[src/rtl/reg_file_pkg.sv]
// Shared sizing defaults and types for the parametrised register file.
// Optional write-through bypass is enabled by defining REG_FILE_FORWARD_EN.
package reg_file_pkg;

    localparam int REG_FILE_DATA_W   = 16;
    localparam int REG_FILE_NUM_REGS = 32;
    localparam int REG_FILE_ADDR_W   = $clog2(REG_FILE_NUM_REGS);

    typedef logic [REG_FILE_ADDR_W-1:0] reg_addr_t;
    typedef logic [REG_FILE_DATA_W-1:0] reg_data_t;

    // Address width for a given register count, never less than one bit.
    function automatic int addr_width(input int num_regs);
        return (num_regs < 2) ? 1 : $clog2(num_regs);
    endfunction

endpackage

[src/rtl/reg_file_scoreboard.sv]
// Per-register busy bits.
// A reserve sets a bit and a writeback clears it; reserve wins when both hit the same register.
module reg_file_scoreboard
    import reg_file_pkg::*;
#(
    parameter int NUM_REGS = REG_FILE_NUM_REGS,
    parameter int ADDR_W   = addr_width(NUM_REGS),
    parameter int ZERO_REG = 1
) (
    input  logic              i_clk,
    input  logic              i_rst,
    input  logic              i_set_en,
    input  logic [ADDR_W-1:0] i_set_addr,
    input  logic              i_clr_en,
    input  logic [ADDR_W-1:0] i_clr_addr,
    input  logic [ADDR_W-1:0] i_look_a_addr,
    input  logic [ADDR_W-1:0] i_look_b_addr,
    output logic              o_busy_a,
    output logic              o_busy_b
);

    logic [NUM_REGS-1:0] r_busy;

    always_ff @(posedge i_clk) begin
        if (i_rst) begin
            r_busy <= '0;
        end else begin
            for (int i = 0; i < NUM_REGS; i++) begin
                if (i_set_en && (i_set_addr == ADDR_W'(i))) begin
                    r_busy[i] <= 1'b1;
                end else if (i_clr_en && (i_clr_addr == ADDR_W'(i))) begin
                    r_busy[i] <= 1'b0;
                end
            end
            if (ZERO_REG != 0) begin
                r_busy[0] <= 1'b0;
            end
        end
    end

    // Lookups see the current state, so a same-cycle reserve shows up on the next read.
    assign o_busy_a = r_busy[i_look_a_addr];
    assign o_busy_b = r_busy[i_look_b_addr];

endmodule

[src/rtl/reg_file_param.sv]
// Parametrised 2-read/1-write register file with immediate mux on port A and busy scoreboard.
// Define REG_FILE_FORWARD_EN to bypass same-cycle write data onto the read ports.
module reg_file_param
    import reg_file_pkg::*;
#(
    parameter int DATA_W   = REG_FILE_DATA_W,
    parameter int NUM_REGS = REG_FILE_NUM_REGS,
    parameter int ZERO_REG = 1,
    localparam int ADDR_W  = addr_width(NUM_REGS)
) (
    input  logic              i_clk,
    input  logic              i_rst,
    input  logic              i_rd_en,
    input  logic [ADDR_W-1:0] i_ra_addr,
    input  logic [ADDR_W-1:0] i_rb_addr,
    input  logic [DATA_W-1:0] i_imm,
    input  logic              i_imm_sel,
    input  logic              i_wr_en,
    input  logic [ADDR_W-1:0] i_wc_addr,
    input  logic [DATA_W-1:0] i_wr_data,
    input  logic              i_rsv_en,
    input  logic [ADDR_W-1:0] i_rsv_addr,
    output logic [DATA_W-1:0] o_ra_data,
    output logic [DATA_W-1:0] o_rb_data,
    output logic              o_ra_busy,
    output logic              o_rb_busy,
    output logic              o_rd_valid
);

    logic [DATA_W-1:0] r_regs [NUM_REGS];

    logic              w_wr_ok;
    logic              w_ra_fwd;
    logic              w_rb_fwd;
    logic              w_sb_busy_a;
    logic              w_sb_busy_b;
    logic [DATA_W-1:0] w_ra_reg;
    logic [DATA_W-1:0] w_rb_reg;
    logic [DATA_W-1:0] w_ra_next;
    logic [DATA_W-1:0] w_rb_next;
    logic              w_ra_busy_next;
    logic              w_rb_busy_next;

    reg_file_scoreboard #(
        .NUM_REGS (NUM_REGS),
        .ADDR_W   (ADDR_W),
        .ZERO_REG (ZERO_REG)
    ) u_scoreboard (
        .i_clk         (i_clk),
        .i_rst         (i_rst),
        .i_set_en      (i_rsv_en),
        .i_set_addr    (i_rsv_addr),
        .i_clr_en      (i_wr_en),
        .i_clr_addr    (i_wc_addr),
        .i_look_a_addr (i_ra_addr),
        .i_look_b_addr (i_rb_addr),
        .o_busy_a      (w_sb_busy_a),
        .o_busy_b      (w_sb_busy_b)
    );

    // Writes to the hardwired zero register are dropped, and so is any bypass of them.
    assign w_wr_ok = i_wr_en && !((ZERO_REG != 0) && (i_wc_addr == '0));

    always_ff @(posedge i_clk) begin
        if (i_rst) begin
            for (int i = 0; i < NUM_REGS; i++) begin
                r_regs[i] <= '0;
            end
        end else if (w_wr_ok) begin
            r_regs[i_wc_addr] <= i_wr_data;
        end
    end

`ifdef REG_FILE_FORWARD_EN
    assign w_ra_fwd = w_wr_ok && (i_ra_addr == i_wc_addr);
    assign w_rb_fwd = w_wr_ok && (i_rb_addr == i_wc_addr);
`else
    assign w_ra_fwd = 1'b0;
    assign w_rb_fwd = 1'b0;
`endif

    always_comb begin
        w_ra_reg = r_regs[i_ra_addr];
        w_rb_reg = r_regs[i_rb_addr];
        if ((ZERO_REG != 0) && (i_ra_addr == '0)) begin
            w_ra_reg = '0;
        end
        if ((ZERO_REG != 0) && (i_rb_addr == '0)) begin
            w_rb_reg = '0;
        end
    end

    // The immediate takes priority over any bypass on port A and is never busy.
    always_comb begin
        w_ra_next      = w_ra_reg;
        w_ra_busy_next = w_sb_busy_a;
        if (i_imm_sel) begin
            w_ra_next      = i_imm;
            w_ra_busy_next = 1'b0;
        end else if (w_ra_fwd) begin
            w_ra_next      = i_wr_data;
            w_ra_busy_next = 1'b0;
        end

        w_rb_next      = w_rb_reg;
        w_rb_busy_next = w_sb_busy_b;
        if (w_rb_fwd) begin
            w_rb_next      = i_wr_data;
            w_rb_busy_next = 1'b0;
        end
    end

    always_ff @(posedge i_clk) begin
        if (i_rst) begin
            o_ra_data  <= '0;
            o_rb_data  <= '0;
            o_ra_busy  <= 1'b0;
            o_rb_busy  <= 1'b0;
            o_rd_valid <= 1'b0;
        end else begin
            o_rd_valid <= i_rd_en;
            if (i_rd_en) begin
                o_ra_data <= w_ra_next;
                o_rb_data <= w_rb_next;
                o_ra_busy <= w_ra_busy_next;
                o_rb_busy <= w_rb_busy_next;
            end
        end
    end

endmodule

[config.mk]
export PLATFORM = asap7
export DESIGN_NAME = reg_file_param
export DESIGN_NICKNAME = d
export VERILOG_FILES = /design/src/rtl/reg_file_pkg.sv /design/src/rtl/reg_file_scoreboard.sv /design/src/rtl/reg_file_param.sv
export SDC_FILE = /design/constraint.sdc
export NUM_CORES = 1
export LEC_CHECK = 0
export BUFFER_PORTS_ARGS = -buffer_cell BUFx2_ASAP7_75t_R
export CORE_MARGIN = 1
export CORE_UTILIZATION = 60
export CORNER = WC
export DETAILED_ROUTE_END_ITERATION = 10
export PLACE_DENSITY_LB_ADDON = 0.3
export RECOVER_POWER = 25
export SLEW_MARGIN = 20
export SYNTH_ARGS = -nofsm -noshare
export SYNTH_HDL_FRONTEND = slang
export SYNTH_SLANG_ARGS = --single-unit
[constraint.sdc]
# times in ps, capacitances in fF
create_clock -name i_clk -period 880 [get_ports i_clk]
set_clock_uncertainty 20 [all_clocks]
set_input_delay 132 -clock i_clk [delete_from_list [all_inputs] [get_ports i_clk]]
set_output_delay 132 -clock i_clk [all_outputs]
set_load 2 [all_outputs]
After elaboration in Yosys (flattened, before gate mapping)
Memory sizes are Yosys's and may differ from the RTL's.
Cells that the tools add are included.
Storage, ports and cells
  register bits: 67
  RAM bits: 512
  input bits: 58
  output and inout bits: 35
  logic and storage cells: 279
  memories kept: 1
Cells by class
  order comparisons: 2
  equality and inequality tests: 62
  muxes and demuxes: 78
  reduce and logical (&&, ||, !) cells: 99
Memory list
  r_regs: depth 32, bits a word 16, rd ports 2, clocked after Yosys merged registers in 0, write ports 32, RTL line reg_file_param.sv:30  | logic [DATA_W-1:0] r_regs [NUM_REGS];
Operator list (number)
  $eq 5x5->1 const B: 32
  $eq 5x4->1 const B: 16
  $mux 1: 71
  $mux 16: 4
  $logic_and 1x1->1: 63
  $reduce_bool 2->1: 31
  $eq 5x3->1 const B: 8
  $eq 5x2->1 const B: 4
  $reduce_or 16->1: 1
  $logic_not 5->1: 3
  $lt 5x6->1 const B: 2
  $bmux 1 s5: 2
  $eq 5x1->1 const B: 2
  $mux 5: 1
  $logic_not 1->1: 1

Longest topological paths before layout
Gate-level depths: netlist (run 1).
  word-level depth: 8
  gate-level depth with buffers: 11
  mapped depth without buffers: 7

Hierarchy
Synthesis (run 1) repeated with hierarchy kept, for this count alone.
Second synthesis, totals
  cells, all modules: 4188
  area, all modules: 496.405 um^2
By module, submodules not included
  reg_file_param: times used 1, cells each 3899, area an instance 464.256 um^2, sequential area each 154.840 um^2
  reg_file_scoreboard: times used 1, cells each 289, area an instance 32.149 um^2, sequential area each 9.040 um^2

Worst setup path before layout (run 1)
No wires, ideal clock.
  path type: input to register
  start point: input port i_rb_addr[1]
  end point: register o_rb_data[11]
  setup time: 27.3 ps
  arrival time: 488.0 ps
  required time: 832.7 ps
  setup slack: 344.6 ps
  stages on the path: 10
  buffers on the path: 4
  path through: BUFx12f -> BUFx12f -> BUFx4f -> OA211x2 -> OR3x1 -> OA211x2 -> AO21x1 -> NAND2x1 -> AO32x1 -> BUFx3
On the way
  word-level cells in the longest chain between the ends: 2
  elaborated cells between the ends (all ways): 3
  those cells by class: mux (1); reduce/logical (1); memory (1)
RTL lines
  start, declared: RTL line reg_file_param.sv:15  | input logic [ADDR_W-1:0] i_rb_addr,
  $mem_v2 32x16 / $logic_not 5->1 (equally long branches)
  $mux 16 *: RTL line reg_file_param.sv:88  | if ((ZERO_REG != 0) && (i_rb_addr == '0)) begin
  end signal, assigned: RTL line reg_file_param.sv:124  | o_rb_data <= w_rb_next;
  end, declared: RTL line reg_file_param.sv:24  | output logic [DATA_W-1:0] o_rb_data,
Every way passes the cells marked *; elsewhere a longest branch is shown, timed or not.
A chain may end at the register's enable or synchronous reset.

==> impl_metrics.ini, run 1 <==
[placed_design]
dpl_cell_area_sq_um = 475
io_buffers = 92
globalplace.congestion = 0.601
dp_cells = 4009
dp.final_hpwl_um = 8260

[finish]
fin_nets = 3844
fin_area_sq_um = 490
final_core_util_pct = 60.8
antennaDiodeCount = 0
instances_no_fill = 4073
drive_gt1_share_pct = 33.5
syn_to_final_growth_pct = 0.716

[cts]
path_clk_slew_ps = 22
post-cts-setup-buffers = 0
cts_made_buffers = 34
clock-sinks = 562
cts_resized = 0
clock_latency_ps = 137
htree_levels = 2
ctsLongestPathBuffers = 3
tritoncts = done
cts_root_buf = BUFx8
postCtsHoldBufs = 0

[power]
p_leak_nw = 6690
pwr_density_cell_nw_per_um2 = 2670
ir_worst_vdd_mv = 1.35

[logic_synthesis]
netlist-cell-type-count = 30
postSynthAreaPerCell_sq_um = 0.122
synthTopCellsByArea = DFFHQNx1 34%, OA21x2 9.9%, OAI21x1 9.6%, OA211x2 8.7%, NAND2x1 6.4%
synth_fp_nets = 4057
async_flop_share_pct = 0
synth_seq_cells = 562
yosys.area.top_type = DFFHQNx1
yosysSeqAreaShare_pct = 33.7
synth_top_area_share_pct = 33.7
ys.flop_type = DFFHQNx1
yosysWarnings = 1
netlist_area_sq_um = 486
synth_cells = 3999

[setup_path]
cp_top_family = buffers and inverters
slowest_stage = BUFx2
required_ps = 980
cp_cell_sequence = BUFx2 > INVx1 > AND2x2 > AND3x1 > NAND2x1 > BUFx5 > OAI21x1 > OA21x2
crit_fanout = 40
worstPathArrival_ps = 772
reg2reg_slack_ps = 429
max_stage_delay_ps = 146
startpoint_type = input port
critPathKind = input port to flip-flop
end_kind = flip-flop
cp.buffers_inverters = 3

[timing]
finalCritPeriodShare_pct = 76.4
rsz0062_at_grt = false
hold_slack_ps = 29.8
tightest_slew_ps = 319
fin_crit_ps = 672
slew_violations = 0
fmax_mhz = 1490
setup_viol = 0
hold_viol_final = 0
max_slew_margin_pct = 0.311
fin_tns_setup_ps = 0

[routing]
route.antenna.remaining_nets = 0
firstDrtPassIters = 4
drc = 0
routedWlPerCell_um = 3.19
totalWireLength_um = 13000
drtIter0Drc = 1152
viasPerCell = 9.32
num_vias = 37900

[global_route]
grt_pass1_wl_um = 18800
grt_overflow_total = 0
grt.total_usage_pct = 16.2
grt_max_degree = 85
grt_pass1_vias = 31600

[die]
start_util_pct = 60.4
die_w_um = 30.5
fp.dieArea_sq_um = 929
fp-row-count = 105
pin_count = 93
dieHeight_um = 30.5
coreArea_sq_um = 805

[status]
status = completed

[job]
max_cap_violations = 0

[worst_hold_path]
hp-class = input port to flip-flop
==> cell usage after synthesis, types with 45 or more instances <==
master,number
NOR2x1,55
OA21x2,473
DFFHQNx1,562
AO21x1,295
BUFx3,45
OAI21x1,401
AND2x2,153
BUFx2,362
INVx1,356
AND3x1,75
OR3x1,202
NAND2x1,357
OA211x2,362
AO22x1,80
==> worst min-delay path: stages <==
cell and delay (ps):
BUFx2 30, OR3x1 29, AOI21x1 14
==> report_power, final <==
group	switching, W	total, W	internal (W)
Clock	0.000214	0.000480	0.000265
Combinational	0.000115	0.000208	0.0000875
Sequential	0.00000721	0.000619	0.000610
Total	0.000337	0.00131	0.000963
==> per-layer routing <==
metal / track usage, % / up-vias / wire (um)
M1: - / 13500 / -
M2: 40.0 / 20800 / 4330
M3: 32.2 / 3370 / 6130
M4: 4.57 / 253 / 2260
M5: 2.25 / 2 / 274
M6: 0 / 0 / 1
M7: 0 / - / 0
==> kinds of logic after synthesis <==
| logic type | synth area share (%) |
|---|---|
| flip-flops | 33.7 |
| AO/OA/AOI/OAI | 39.7 |
| buffers and inverters | 10.6 |
| AND/OR/NAND/NOR | 16.0 |
==> layout make-up <==
cell class                 count  area, sq um
fill                        4370          315
multi-input combinational   2639          271
sequential                   562          164
timing repair buffer         189         16.8
inverter                     360         15.9
clock buffer                  58         14.4
tap                          263         7.67
clock inverter                 2        0.146
==> cells in the final DEF (no fill, tap or decap) <==
cell / Yosys / routed
DFFHQNx1: 562 / 562
OA21x2: 473 / 473
OAI21x1: 401 / 401
OA211x2: 362 / 362
NAND2x1: 357 / 357
INVx1: 356 / 353
AO21x1: 295 / 295
OR3x1: 202 / 202
AND2x2: 153 / 153
BUFx2: 362 / 129
AO22x1: 80 / 80
AND3x1: 75 / 75
NOR2x1: 55 / 55
AO32x1: 39 / 39
AOI22x1: 39 / 39
AO221x1: 35 / 35
BUFx16f: 0 / 32
OR2x2: 28 / 28
BUFx5: 0 / 23
BUFx3: 45 / 20
AOI21x1: 14 / 14
BUFx6f: 9 / 13
BUFx4f: 12 / 12
OR4x1: 10 / 10
BUFx8: 0 / 8
AOI221x1: 7 / 7
BUFx10: 0 / 6
INVx3: 2 / 5
AND4x1: 4 / 4
AOI211x1: 4 / 4
OA22x2: 4 / 4
INVx2: 2 / 3
OR5x1: 2 / 2
BUFx24: 0 / 2
INVx5: 0 / 1
BUFx4: 0 / 1
BUFx12: 0 / 1
==> path summary, 6_finish.rpt <==
| path | startpoint | depth (start not counted) | to |
|---|---|---|---|
| worst min-delay path | i_rsv_addr[3] | 3 | u_scoreboard.r_busy[19] |
| worst min register to register | u_scoreboard.r_busy[16] | 1 | u_scoreboard.r_busy[16] |
| worst max register to register | r_regs[17][11] | 7 | o_ra_data[11] |
| worst max-delay path | i_rst | 8 | r_regs[6][5] |
==> state kept, by name, indices dropped and copies added (netlist names) <==
name and cells:
o_rd_valid 1, o_rb_data 16, o_ra_data 16, o_rb_busy 1, u_scoreboard.r_busy 31, r_regs 496, o_ra_busy 1
==> per-stage QoR <==
stage | setup WS (ps) | power, W
finish | 208 | 0.00131
global route | 195 | 0.00133
CTS | 316 | 0.00130
detailed placement | 177 | 0.000841
global placement | 183 | 0.000839
floorplan | 345 | 0.000814
Note: power is estimated with default switching activity, not from simulation.
==> inputs of run 2 (changes only) <==
- CORE_UTILIZATION: 60 -> 57
- clock period: 880 -> 550 ps (I/O delays scaled with it)
==> run 2 against run 1 <==
The flow now finishes with violations (max-slew violations). Combinational power rose by 63%. Clock power rose by 60%. Die area rose by 4.9%. Critical path type unchanged. Largest cell class unchanged.
==> impl_metrics.ini, run 2 (same netlist as run 1, synthesis figures left out) <==
[power]
pwr_density_cell_nw_per_um2 = 4170
ir_worst_vdd_mv = 2.66
p_leak_nw = 6900

[timing]
max_slew_margin_pct = -0.814
tightest_slew_ps = 323
fmax_mhz = 2150
setup_viol = 0
rsz0062_at_grt = false
finalCritPeriodShare_pct = 84.4
slew_violations = 31
fin_crit_ps = 464
fin_tns_setup_ps = 0
hold_viol_final = 0

[finish]
syn_to_final_growth_pct = 3.13
reg.largest.list = r_regs x496, u_scoreboard.r_busy x31
layout_commonest_cell = DFFHQNx1
largest-register = r_regs
fin_nets = 3967
antennaDiodeCount = 0
mostFrequentLayoutCells = 562 x DFFHQNx1, 473 x OA21x2, 401 x OAI21x1, 362 x OA211x2, 357 x NAND2x1
drive_gt1_share_pct = 35.6
largest_reg_flops = 496
final_core_util_pct = 59.5

[die]
pin_count = 93
dieHeight_um = 31.2
start_util_pct = 57.7
fp.dieArea_sq_um = 974
fp-row-count = 107
die_w_um = 31.2
coreArea_sq_um = 842

[setup_path]
reg2reg_slack_ps = 101
end_kind = flip-flop
worstPathArrival_ps = 548
critPathKind = input port to flip-flop
required_ps = 634
startpoint_type = input port
crit_fanout = 32

[routing]
drtIter0Drc = 1149
routedWlPerCell_um = 3.14
num_vias = 38300
firstDrtPassIters = 4
viasPerCell = 9.12
dr_wl_m3_um = 6170
drc = 0
wl_m4_um = 2240
route.antenna.remaining_nets = 0
totalWireLength_um = 13200
wl_m2_um = 4490

[cts]
postCtsHoldBufs = 20
post-cts-setup-buffers = 0
clock-sinks = 562
cts_made_buffers = 35
ctsLongestPathBuffers = 3
cts_resized = 0
tritoncts = done
cts_root_buf = BUFx8
clock_latency_ps = 137
htree_levels = 2
path_clk_slew_ps = 22

[worst_hold_path]
hp-class = input port to flip-flop

[placed_design]
dp.final_hpwl_um = 8780
globalplace.congestion = 0.608
io_buffers = 92

[global_route]
grt_pass1_wl_um = 19100
grt_max_degree = 73
grt.total_usage_pct = 15.8
grt_pass1_vias = 32200
grt_overflow_total = 0

[job]
max_cap_violations = 0

[status]
violations = max-slew violations
status = finished with violations
[run 2: changes by cell type in the layout (fill, tap and decap cells not counted), sizes merged]
cell,before,now
INV,362,365
BUF,247,366
[run 2: area by class of cell]
| cell class | instances | area, sq um |
|---|---|---|
| Clock buffer | 55 | 14.1 |
| Clock inverter | 5 | 0.437 |
| Fill cell | 4519 | 341 |
| Inverter | 360 | 15.9 |
| Multi-Input combinational cell | 2639 | 271 |
| Sequential cell | 562 | 164 |
| Tap cell | 268 | 7.81 |
| Timing Repair Buffer | 311 | 28.5 |
[run 2: path summary, 6_finish.rpt]
check / from / end / cells past startpoint
setup / recovery: i_rst / r_regs[25][10] / 8
hold / removal: i_rsv_addr[3] / u_scoreboard.r_busy[19] / 4
setup reg to reg: r_regs[11][0] / o_ra_data[0] / 7
hold reg to reg: u_scoreboard.r_busy[4] / u_scoreboard.r_busy[4] / 1
[run 2: critical path, cell delays in order]
cell,delay (ps)
BUFx4,31
INVx1,19
AND2x2,45
AND3x1,31
BUFx2,54
NAND2x1,31
BUFx2,154
OA21x2,79
[run 2: per-stage QoR]
step / hold slack [ps] / cells / setup slack (ps) / cell area, sq um / power (W)
3_3_place_gp: 56.8 / 4120 / 6.38 / 486 / 0.00135
2_1_floorplan: 54.1 / 3999 / 64.1 / 486 / 0.00130
6_report: 6.69 / 4200 / 85.8 / 502 / 0.00209
4_1_cts: 0.336 / 4200 / 102 / 502 / 0.00208
3_5_place_dp: 57.1 / 4120 / 3.22 / 486 / 0.00135
5_1_grt: 0.181 / 4200 / 89.8 / 502 / 0.00213
[run 2: routing by layer]
| layer | GRT usage (%) | vias to the layer above | share of wire [%] |
|---|---|---|---|
| M3 | 31.2 | 3302 | 47 |
| M2 | 38.7 | 21000 | 34 |
| M1 | - | 13800 | - |
| M7 | 0.0858 | - | 0.023 |
| M4 | 4.78 | 255 | 17 |
| M5 | 2.14 | 13 | 2.0 |
| M6 | 0.0192 | 2 | 0.15 |
[run 2: power breakdown]
part | switching (W) | internal, W
Sequential | 0.0000117 | 0.000977
Clock | 0.000348 | 0.000417
Combinational | 0.000187 | 0.000147
==> inputs of run 3 (changes only) <==
- clock period: 550 -> 400 ps (I/O delays scaled with it)
==> run 3 against run 2 <==
The flow finishes with violations (negative setup slack). Cell count is 11% higher. Sequential power is 37% higher. Register-to-register slack got worse by 150 ps. Non-clock buffer count increased by 467. Global-route usage grew 1.3 points. Critical path depth fell by 1. Combinational power grew 52%. Utilization grew 4.8 points. Hold slack improved by 0.42 ps. First-iteration DRC count shrank 8.8%. Setup slack got worse by 140 ps. Via count is 6.8% higher. Critical path type is now flip-flop to flip-flop.
==> impl_metrics.ini, run 3 (same netlist as run 1, synthesis figures left out) <==
[global_route]
grt_pass1_wl_um = 20500
grt.total_usage_pct = 17.0
grt_overflow_total = 0
grt_max_degree = 60
grt_pass1_vias = 34400

[finish]
drive_gt1_share_pct = 42.9
mostFrequentLayoutCells = 562 x DFFHQNx1, 551 x BUFx2, 473 x OA21x2, 401 x OAI21x1, 362 x OA211x2
multiInputGateArea_sq_um = 272
antennaDiodeCount = 0
final_core_util_pct = 64.4
syn_to_final_growth_pct = 11.5
regArea_sq_um = 164
reg.largest.list = r_regs x496, u_scoreboard.r_busy x31
layout_commonest_cell = DFFHQNx1
largest_reg_flops = 496
instances_no_fill = 4670
fin_nets = 4434
fillers = 4469
largest-register = r_regs

[power]
p_leak_nw = 7760
ir_worst_vdd_mv = 2.93
pwr_density_cell_nw_per_um2 = 5420

[cts]
path_clk_slew_ps = 25
htree_levels = 2
clock_latency_ps = 135
ctsLongestPathBuffers = 3
clock-sinks = 562
tritoncts = done
cts_root_buf = BUFx8
cts_made_buffers = 35

[setup_path]
worstPathArrival_ps = 553
reg2reg_depth = 7
reg2reg_slack_ps = -51
crit_fanout = 2
end_kind = flip-flop
slowest_stage = DFFHQNx1
cp_cell_sequence = NAND2x1 > OA211x2 > OR3x1 > OA211x2 > OA21x2 > OR3x1 > OA211x2
reg2reg_from = u_scoreboard.r_busy[22]
path_common_cell = OA211x2
critPathKind = flip-flop to flip-flop
startpoint_type = flip-flop
r2r-end = o_rb_busy
max_stage_delay_ps = 84
required_ps = 502

[routing]
firstDrtPassIters = 4
drc = 0
viasPerCell = 8.76
num_vias = 40900
dr_wl_m3_um = 6560
drtIter0Drc = 1048
route.antenna.remaining_nets = 0
wl_m2_um = 4540
wl_m4_um = 2800
routedWlPerCell_um = 3.05
totalWireLength_um = 14200

[worst_hold_path]
min_to = o_ra_data[2]
min_path_cells = 4
min_from = i_imm[2]
hp-class = input port to flip-flop

[status]
violations = negative setup slack
status = finished with violations

[placed_design]
globalplace.congestion = 0.634
dp.final_hpwl_um = 9990
dp_cells = 4520
io_buffers = 92

[timing]
hold_viol_final = 0
fin_ws_ps = -51.2
setup_viol = 44
slew_violations = 0
fin_crit_ps = 451
hold_slack_ps = 7.11
fin_tns_setup_ps = -946
rsz0062_at_grt = true
max_slew_margin_pct = 17.6
fmax_mhz = 2220
tightest_slew_ps = 264
finalCritPeriodShare_pct = 113

[job]
max_cap_violations = 0

[die]
dieHeight_um = 31.2
fp-row-count = 107
die_w_um = 31.2
start_util_pct = 57.7
pin_count = 93
fp.dieArea_sq_um = 974
coreArea_sq_um = 842
## run 3: changes by cell type in the layout (fill, tap and decap cells not counted), moves of 7 or more
cell | previous run | this run
BUFx2 | 202 | 551
BUFx3 | 32 | 100
BUFx6f | 60 | 113
NAND2x1 | 357 | 346
NAND2x2 | 0 | 11
AND3x1 | 75 | 67
AND3x2 | 0 | 7
## run 3: cell type report
type / count / area share, %
Clock inverter: 3 / 0.0914
Sequential cell: 562 / 30.2
Tap cell: 268 / 1.44
Multi-Input combinational cell: 2639 / 50.2
Inverter: 360 / 2.94
Clock buffer: 60 / 2.67
Timing Repair Buffer: 778 / 12.5
## run 3: report_power, final
part / switching, W / internal [W] / leakage (nW)
Combinational: 0.000279 / 0.000230 / 6020
Clock: 0.000482 / 0.000585 / 310
Sequential: 0.0000137 / 0.00134 / 1430
Total: 0.000775 / 0.00216 / 7760
## run 3: routing by layer
metal  GRT usage (%)  vias up  part of all wire [%]
M7             0.114        -                 0.077
M6                 0        4                  0.20
M5              2.35       23                   2.0
M4              6.38      258                    20
M3              33.3     3757                    46
M2              41.1    22200                    32
M1                 -    14700                     -
## run 3: timing repair
item	4_1_cts	5_1_grt
setup endpoints to repair	29	32
hold endpoints to repair	83	0
setup buffers	23	20
pin swaps	128	60
hold buffers	45	0
gates resized for setup	17	9
## run 3: worst max path at each step
stage	startpoint	endpoint	slack, ps	cells after the start
finish	u_scoreboard.r_busy[22]	o_rb_busy	-51	7
global route	u_scoreboard.r_busy[20]	o_rb_busy	-52	7
CTS	u_scoreboard.r_busy[20]	o_rb_busy	-48	7
detailed placement	i_ra_addr[0]	o_ra_data[4]	-128	10
global placement	i_ra_addr[0]	o_ra_data[4]	-123	10
floorplan	i_rb_addr[0]	o_rb_data[11]	-50	10
## run 3: metrics by stage
step / area [sq um] / worst slack, ps / power [W]
after global placement: 522 / -123 / 0.00190
after detailed placement: 522 / -128 / 0.00190
after CTS: 542 / -47.8 / 0.00292
after floorplan: 493 / -49.9 / 0.00179
final: 542 / -51.2 / 0.00294
after global routing: 542 / -52.1 / 0.00298
## run 3: worst max-delay path: cells and delay by family, from the launching register on
| family | cells | cell delay [ps] |
|---|---|---|
| and+or+nand+nor | 3 | 125 |
| AOI/OAI and AO/OA | 4 | 209 |
| DFF | 1 | 84 |
